File: src/rtl/serial_pkg.sv
// serial_pkg -- definitions shared by the serial transmitter and a future
// receiver.
//   state_t           : line state machine encoding (IDLE, START, DATA, STOP)
//   DEF_DATA_W        : default number of data bits per frame
//   DEF_CLKS_PER_BIT  : default clock cycles per bit on the line
package serial_pkg;

   localparam int DEF_DATA_W       = 8;
   localparam int DEF_CLKS_PER_BIT = 4;

   typedef enum logic [1:0] {
      IDLE  = 2'd0,
      START = 2'd1,
      DATA  = 2'd2,
      STOP  = 2'd3
   } state_t;

endpackage

File: src/rtl/serial_tx_baud_tick.sv
// baud_tick -- bit-period counter for the serial line.
//   clk  : clock, rising edge
//   rst  : asynchronous active-high reset, clears the count
//   clr  : synchronous clear, holds the count at zero
//   tick : high during the last cycle of each bit period
// The count runs 0 .. CLKS_PER_BIT-1 and wraps to zero on the tick cycle,
// so every bit period is exactly CLKS_PER_BIT cycles long.
module baud_tick
   import serial_pkg::*;
#(
   parameter int CLKS_PER_BIT = DEF_CLKS_PER_BIT
) (
   input  logic clk,
   input  logic rst,
   input  logic clr,
   output logic tick
);

   localparam int CNT_W = (CLKS_PER_BIT > 1) ? $clog2(CLKS_PER_BIT) : 1;
   localparam logic [CNT_W-1:0] LAST = CNT_W'(CLKS_PER_BIT - 1);

   logic [CNT_W-1:0] cnt;

   assign tick = (cnt == LAST);

   always_ff @(posedge clk or posedge rst) begin
      if (rst) begin
         cnt <= '0;
      end else if (clr || tick) begin
         cnt <= '0;
      end else begin
         cnt <= cnt + 1'b1;
      end
   end

endmodule

File: src/rtl/serial_tx.sv
// serial_tx -- parallel-to-serial line transmitter (start bit, DATA_W data
// bits LSB first, one stop bit; line idles high).
//   clk      : clock, rising edge
//   rst      : asynchronous active-high reset
//   tx_data  : word to send
//   tx_valid : tx_data is offered this cycle
//   tx_ready : block can accept a word this cycle (high only in IDLE)
//   tx_out   : registered serial line
//   busy     : a frame is in progress
//   state    : current line state, for debug and checkers
//
// Handshake: a word transfers on a rising edge where tx_valid and tx_ready
// are both high. tx_ready does not depend on tx_valid. Once a word has
// transferred, tx_data and tx_valid are ignored until the frame is over and
// the block is back in IDLE, which lasts at least one cycle between frames.
module serial_tx
   import serial_pkg::*;
#(
   parameter int DATA_W       = DEF_DATA_W,
   parameter int CLKS_PER_BIT = DEF_CLKS_PER_BIT
) (
   input  logic              clk,
   input  logic              rst,
   input  logic [DATA_W-1:0] tx_data,
   input  logic              tx_valid,
   output logic              tx_ready,
   output logic              tx_out,
   output logic              busy,
   output state_t            state
);

   localparam int IDX_W = $clog2(DATA_W + 1);
   localparam logic [IDX_W-1:0] LAST_IDX = IDX_W'(DATA_W - 1);

   logic [DATA_W-1:0] shreg;
   logic [IDX_W-1:0]  bit_idx;
   logic              tick;
   logic              clr;

   // The counter is held at zero in IDLE and wraps on every tick, and every
   // other state change happens on a tick, so each state is entered with a
   // fresh count.
   assign clr = (state == IDLE);

   baud_tick #(
      .CLKS_PER_BIT(CLKS_PER_BIT)
   ) u_baud_tick (
      .clk (clk),
      .rst (rst),
      .clr (clr),
      .tick(tick)
   );

   assign tx_ready = (state == IDLE);
   assign busy     = (state != IDLE);

   // The line value for the next bit is loaded into tx_out on the same edge
   // that changes state, so tx_out always lines up with the state and count.
   always_ff @(posedge clk or posedge rst) begin
      if (rst) begin
         state   <= IDLE;
         tx_out  <= 1'b1;
         shreg   <= '0;
         bit_idx <= '0;
      end else begin
         case (state)
            IDLE: begin
               if (tx_valid) begin
                  shreg   <= tx_data;
                  bit_idx <= '0;
                  tx_out  <= 1'b0;
                  state   <= START;
               end
            end
            START: begin
               if (tick) begin
                  tx_out <= shreg[0];
                  shreg  <= shreg >> 1;
                  state  <= DATA;
               end
            end
            DATA: begin
               if (tick) begin
                  if (bit_idx == LAST_IDX) begin
                     tx_out  <= 1'b1;
                     bit_idx <= '0;
                     state   <= STOP;
                  end else begin
                     tx_out  <= shreg[0];
                     shreg   <= shreg >> 1;
                     bit_idx <= bit_idx + 1'b1;
                  end
               end
            end
            STOP: begin
               if (tick) begin
                  state <= IDLE;
               end
            end
            default: begin
               state  <= IDLE;
               tx_out <= 1'b1;
            end
         endcase
      end
   end

endmodule
File: config.mk
export PLATFORM = asap7
export DESIGN_NAME = serial_tx
export DESIGN_NICKNAME = d
export VERILOG_FILES = /design/src/rtl/serial_pkg.sv /design/src/rtl/serial_tx_baud_tick.sv /design/src/rtl/serial_tx.sv
export SDC_FILE = /design/constraint.sdc
export NUM_CORES = 1
export LEC_CHECK = 0
export ABC_AREA = 0
export BUFFER_PORTS_ARGS = -buffer_cell BUFx2_ASAP7_75t_R
export CAP_MARGIN = 20
export CORE_MARGIN = 1.5
export CORE_UTILIZATION = 51
export CORNER = TC
export CTS_CLUSTER_DIAMETER = 5
export DETAILED_ROUTE_END_ITERATION = 16
export PLACE_DENSITY = 0.74
export SYNTH_ARGS = -nofsm -noshare
export SYNTH_HDL_FRONTEND = slang
export SYNTH_SLANG_ARGS = --single-unit
File: constraint.sdc
# times in ps, capacitances in fF
create_clock -name clk -period 240 [get_ports clk]
set_input_delay 24 -clock clk [delete_from_list [all_inputs] [get_ports clk]]
set_output_delay 24 -clock clk [all_outputs]
set_load 10 [all_outputs]
==> out/qor.csv, run 1 <==
metric;value;unit
status;completed;
num_vias;1040;
yosysWarnings;1;
netSwitchingFraction;40.3;%
maxCapViolCount;0;
synth_seq_area_share;40.6;%
finalWirelength;280;um
core;30.0;sq um
crit_slowest_cell;DFFASRHQNx1;
criticalPathCategory;register to register;
power_switching;0.255;mW
postSynthCellCount;107;
cp_num_buf_inv;2;
vias_per_cell;5.39;
ys_ff_latch;17;
drive_gt1_share;49.0;%
yosysUniqueCellTypes;30;
async_flop_share;100;%
clock_skew;5.39;ps
die_w;8.58;um
drc_errors;0;
grt_pass1_vias;1055;
fin_cells;193;
drtIter0Drc;4;
power_frac_clock;9.2;%
dieArea;73.6;sq um
cp-end-kind;register;
grt_usage;4.70;%
dp_hpwl;216;um
grt_pass1_wl;473;um
io_buffers;15;
synth.avg_cell_area;0.148;sq um
routedWlPerCell;1.45;um
path_delay_family;compound AO/OA/AOI/OAI gates;
clk_latency;46;ps
syn_to_final_growth;27.5;%
initial_utilization;52.9;%
place_congestion;0.498;
worst_slew_pin_slew;89.7;ps
hp-class;input port to register;
arrival;265;ps
place_inst;180;
period_share;98.5;%
slowest_delay;72;ps
setup_viol;0;
drtAntennaViolNets;0;
top_layer;M5;
route.m4.wl;18;um
report.power.total;0.633;mW
synthFlopType;DFFASRHQNx1;
synth_top_area_share;40.6;%
p_leak;14.0;nW
die_h;8.58;um
wl_m2;104;um
crit_chain;BUFx6f -> NOR3x2 -> OA21x2 -> BUFx6f -> AO211x2 -> OA21x2;
p_int;0.378;mW
worstPathRequired;269;ps
power_density;31200;nW/um^2
grt_setup_unrepaired;yes;
slew_viol_final;0;
cts.sinks;17;
overflow;0;
cts_tree;done;
tns;0;ps
rows;20;
clk_path_buf_depth;2;
power_frac_seq;23.6;%
power_frac_comb;67.2;%
ys_top_cells_by_area;DFFASRHQNx1 (41%), AO211x2 (10%), OA21x2 (6.4%);
nets;165;
dr.pass1.iters;3;
start_kind;register;
ios;16;
cts-root-buf;BUFx2;
vdd_drop_max;0.0158;V
critPathMaxFanout;9;
numCtsBuffers;3;
syn_area;15.9;sq um
grt_max_degree;13;
h-tree-depth;1;
clkTransAtPathRegs;35;ps
period_needed;236;ps
relSlewSlack;72.0;%
final-hold-violation-count;0;
fmax;4.23;GHz
yosysTopAreaCell;DFFASRHQNx1;
antenna_cells;0;
routed-wl-m3;149;um
layer usage:
layer  global-route usage (%)  vias to the layer above
M5                       1.21                        0
M3                       10.0                       37
M6                          0                        0
M2                       9.76                      570
M1                          -                      422
M7                          0                        -
M4                       1.62                       11
sequential cells by signal, summed over array words and instances (netlist names):
name	cells
bit_idx	4
tx_out	1
state	2
u_baud_tick.cnt	2
shreg	8
cell usage after synthesis, drive strengths merged (2+ instances only):
cell and count:
INV 19, AND3 2, XOR2 2, BUF 5
AO21 8, OR3 3, AND2 10, NOR2 5
NAND2 5, OA21 10, AO211 7, AOI21 3
DFFASRHQN 17
final cells by class:
class	instances	area, sq um
clock buffer	4	0.423
tie	17	0.744
fill	174	9.78
inverter	19	0.904
sequential	17	6.44
multi-input combinational	65	7.84
tap	40	1.17
timing repair buffer	31	2.73
cells in the final DEF (no fill, tap or decap), types with 3 or more instances in the layout:
master | netlist | routed
NAND2x1 | 5 | 4
BUFx2 | 0 | 18
INVx1 | 17 | 16
AOI21x1 | 3 | 3
DFFASRHQNx1 | 17 | 17
AND2x2 | 10 | 10
BUFx3 | 0 | 12
AO211x2 | 7 | 7
TIEHIx1 | 1 | 17
OA21x2 | 10 | 10
BUFx6f | 3 | 4
AO21x1 | 7 | 7
NOR2x1 | 5 | 5
OR3x1 | 3 | 3
cell families after synthesis:
| family | count (synthesis) | share of synthesized area, % |
|---|---|---|
| AO/OA/AOI/OAI | 32 | 26.7 |
| XOR/XNOR | 3 | 3.03 |
| buffers and inverters | 24 | 10.7 |
| flip-flops | 17 | 40.6 |
| other | 1 | 0.275 |
| AND/OR/NAND/NOR | 30 | 18.6 |
worst paths after layout:
check                                  startpoint                endpoint  slack, ps  depth (start not counted)
setup / recovery             state[0]$_DFFE_PP0P_    shreg[0]$_DFFE_PP0P_          4                          6
hold / removal                           tx_valid  bit_idx[1]$_DFFE_PP0P_          4                          3
setup reg to reg             state[0]$_DFFE_PP0P_    shreg[0]$_DFFE_PP0P_          4                          6
hold reg to reg            bit_idx[2]$_DFFE_PP0P_  bit_idx[2]$_DFFE_PP0P_         60                          1
max in group asynchronous                     rst  bit_idx[0]$_DFFE_PP0P_        165                          4
min in group asynchronous                     rst    shreg[5]$_DFFE_PP0P_          8                          3
through the flow:
step           worst slack [ps]  hold WS, ps  instance area (sq um)  util [%]
2_1_floorplan              3.15         35.5                   16.6         -
6_report                   3.63         4.24                   20.3      67.4
3_3_place_gp               2.11         46.0                   18.7      62.4
3_5_place_dp             -0.122         46.6                   18.7      62.4
4_1_cts                    2.03         3.49                   19.8      65.9
5_1_grt                   -1.06         5.01                   20.3      67.4
power by group through the flow:
stage	clock network (mW)	registers, mW	logic [mW]
finish	0.0585	0.149	0.425
global placement	0	0.162	0.370
global route	0.0605	0.151	0.442
detailed placement	0	0.164	0.372
CTS	0.0583	0.150	0.409
floorplan	0	0.159	0.341
timing repair:
action                     CTS  global route
pin swaps                    1             3
gates resized for setup      2             4
hold endpoints to repair     8             0
setup endpoints to repair   10             7
hold buffers                 1             0
setup buffers                5             3
worst register-to-register path: cells and delay by family, from the launching register on:
family	cells	stage delay [ps]
buffers and inverters	2	51
AOI/OAI and AO/OA	3	77
and+or+nand+nor	1	19
DFF	1	72
Note: power is estimated with default switching activity, not from simulation.
==> inputs of run 2 (changes only) <==
--- a/config.mk
+++ b/config.mk
@@ -8,12 +8,15 @@
 export ABC_AREA = 0
 export BUFFER_PORTS_ARGS = -buffer_cell BUFx2_ASAP7_75t_R
 export CAP_MARGIN = 20
+export CELL_PAD_IN_SITES_DETAIL_PLACEMENT = 1
+export CELL_PAD_IN_SITES_GLOBAL_PLACEMENT = 2
 export CORE_MARGIN = 1.5
-export CORE_UTILIZATION = 51
+export CORE_UTILIZATION = 36
 export CORNER = TC
+export CTS_BUF_LIST = BUFx4_ASAP7_75t_R BUFx8_ASAP7_75t_R
 export CTS_CLUSTER_DIAMETER = 5
 export DETAILED_ROUTE_END_ITERATION = 16
-export PLACE_DENSITY = 0.74
+export PLACE_DENSITY = 0.76
 export SYNTH_ARGS = -nofsm -noshare
 export SYNTH_HDL_FRONTEND = slang
 export SYNTH_SLANG_ARGS = --single-unit
==> run 2 against run 1 <==
Against the previous run:
- fmax increased by 1.8%
- worst setup slack better by 4.3 ps
- clock skew fell by 2.7 ps
==> out/qor.csv, run 2 (synthesis results as in run 1) <==
metric;value;unit;change
grt_usage;4.51;%;-0.19 points
crit_chain;BUFx3 -> NAND2x2 -> INVx2 -> BUFx3;;
arrival;208;ps;-57 ps
initial_utilization;37.2;%;-16 points
grt_pass1_vias;1107;;+4.9%
period_share;96.7;%;-1.8 points
cts_tree;done;;
grt_max_degree;12;;-1
setup_viol;0;;unchanged
p_leak;13.5;nW;-3.6%
slew_viol_final;0;;unchanged
whs_endpoint;bit_idx[1]$_DFFE_PP0P_;;
path_delay_family;buffers and inverters;;
core;42.7;sq um;+42%
clkTransAtPathRegs;21;ps;-13 ps
finalWirelength;303;um;+8.2%
fin_util;46.9;%;-21 points
rows;24;;+20%
drtIter0Drc;8;;+4
place_inst;191;;+6.1%
h-tree-depth;1;;unchanged
dieArea;92.9;sq um;+26%
cp-end-kind;primary output;;
hold_path_depth;3;;unchanged
drc_errors;0;;unchanged
maxCapViolCount;0;;unchanged
worst_slew_pin_slew;95.3;ps;+5.63 ps
layout_common_cells;INVx1 (17), DFFASRHQNx1 (17), TIEHIx1 (17);;
report.power.total;0.611;mW;-3.5%
num_vias;1031;;-0.87%
routed-wl-m3;158;um;+6.0%
crit_path_start;state[0]$_DFFE_PP0P_;;
nets;162;;-1.8%
antenna_cells;0;;unchanged
crit_slowest_cell;DFFASRHQNx1;;
vias_per_cell;5.21;;-3.4%
clock_skew;2.66;ps;-2.73 ps
clk_latency;51;ps;+5 ps
top_layer;M5;;
cts-root-buf;BUFx4;;
fin_cells;198;;+2.6%
place_area;19.2;sq um;+2.6%
largest_reg_flops;8;;unchanged
routedWlPerCell;1.53;um;+5.5%
hp-class;input port to register;;
slowest_delay;63;ps;-9 ps
relSlewSlack;70.2;%;-1.8 points
status;completed;;
timing.hold.ws;1.01;ps;-3.23 ps
postLayoutCellArea;20.0;sq um;-1.1%
holdCritStartpoint;tx_valid;;
cp_num_buf_inv;3;;+1
grt_pass1_wl;516;um;+9.1%
pre_cts_slack;3.33;ps;+3.45 ps
worstPathRequired;216;ps;-53 ps
drtAntennaViolNets;0;;unchanged
critPathMaxFanout;5;;-4
final-hold-violation-count;0;;unchanged
numCtsBuffers;3;;unchanged
fmax;4.31;GHz;+1.8%
clk_path_buf_depth;2;;unchanged
route.m4.wl;17;um;-5.6%
ios;16;;unchanged
dp_hpwl;235;um;+8.6%
setup_ws;7.89;ps;+4.26 ps
reg2reg_slack;8;ps;+4 ps
drive_gt1_share;47.3;%;-1.7 points
dr.pass1.iters;3;;unchanged
top_regs;shreg: 8 flops, bit_idx: 4 flops;;
r2r-start;state[0]$_DFFE_PP0P_;;
die_h;9.64;um;+12%
wl_m2;115;um;+11%
place_congestion;0.489;;-1.9%
vdd_drop_max;0.00541;V;-66%
tns;0;ps;unchanged
r2r-end;shreg[5]$_DFFE_PP0P_;;
power_density;30500;nW/um^2;-2.4%
overflow;0;;unchanged
die_w;9.64;um;+12%
period_needed;232;ps;-4.26 ps
io_buffers;15;;unchanged
critPathMostFrequentCell;BUFx3;;
start_kind;register;;
syn_to_final_growth;26.2;%;
top_register;shreg;;
cts.sinks;17;;unchanged
r2r_cells;6;;unchanged
criticalPathCategory;register to primary output;;
[run 2: worst max-delay path by stage]
stage                     cells after the start  slack [ps]              endpoint
final                                         4           8              tx_ready
after global routing                          4        -0.5  shreg[5]$_DFFE_PP0P_
after CTS                                     4         0.2              tx_ready
after detailed placement                      4           3  shreg[7]$_DFFE_PP0P_
after global placement                        4           6  shreg[7]$_DFFE_PP0P_
after floorplan                               6           3  shreg[0]$_DFFE_PP0P_
[run 2: final cells by class]
type	count	area (sq um)
clock buffers	3	0.306
multi-input cells	65	7.84
well taps	48	1.40
repair buffers	28	2.35
fillers	298	22.7
inverters	19	0.889
flip-flops and latches	17	6.44
clock inverters	1	0.0583
tie cells	17	0.744
[run 2: worst min-delay path: stages]
cell and delay (ps):
BUFx2 18, AOI22x1 10, OA21x2 16
[run 2: where the power goes]
group,switching (mW),internal [mW]
Combinational,0.203,0.201
Sequential,0.0226,0.133
Clock,0.0279,0.0237
[run 2: layer usage]
layer  global-route usage [%]  vias up
M1                          -      416
M2                       8.61      568
M3                       9.97       36
M4                       1.49       11
M5                       1.68        0
M6                          0        0
M7                          0        -
[run 2: timing repair]
item                                   in CTS  in global routing
gates resized for setup                     0                  4
endpoints found under the hold margin       8                  0
pin swaps                                   0                  3
hold buffers                                1                  0
setup endpoints to repair                   3                  9
setup buffers                               1                  1
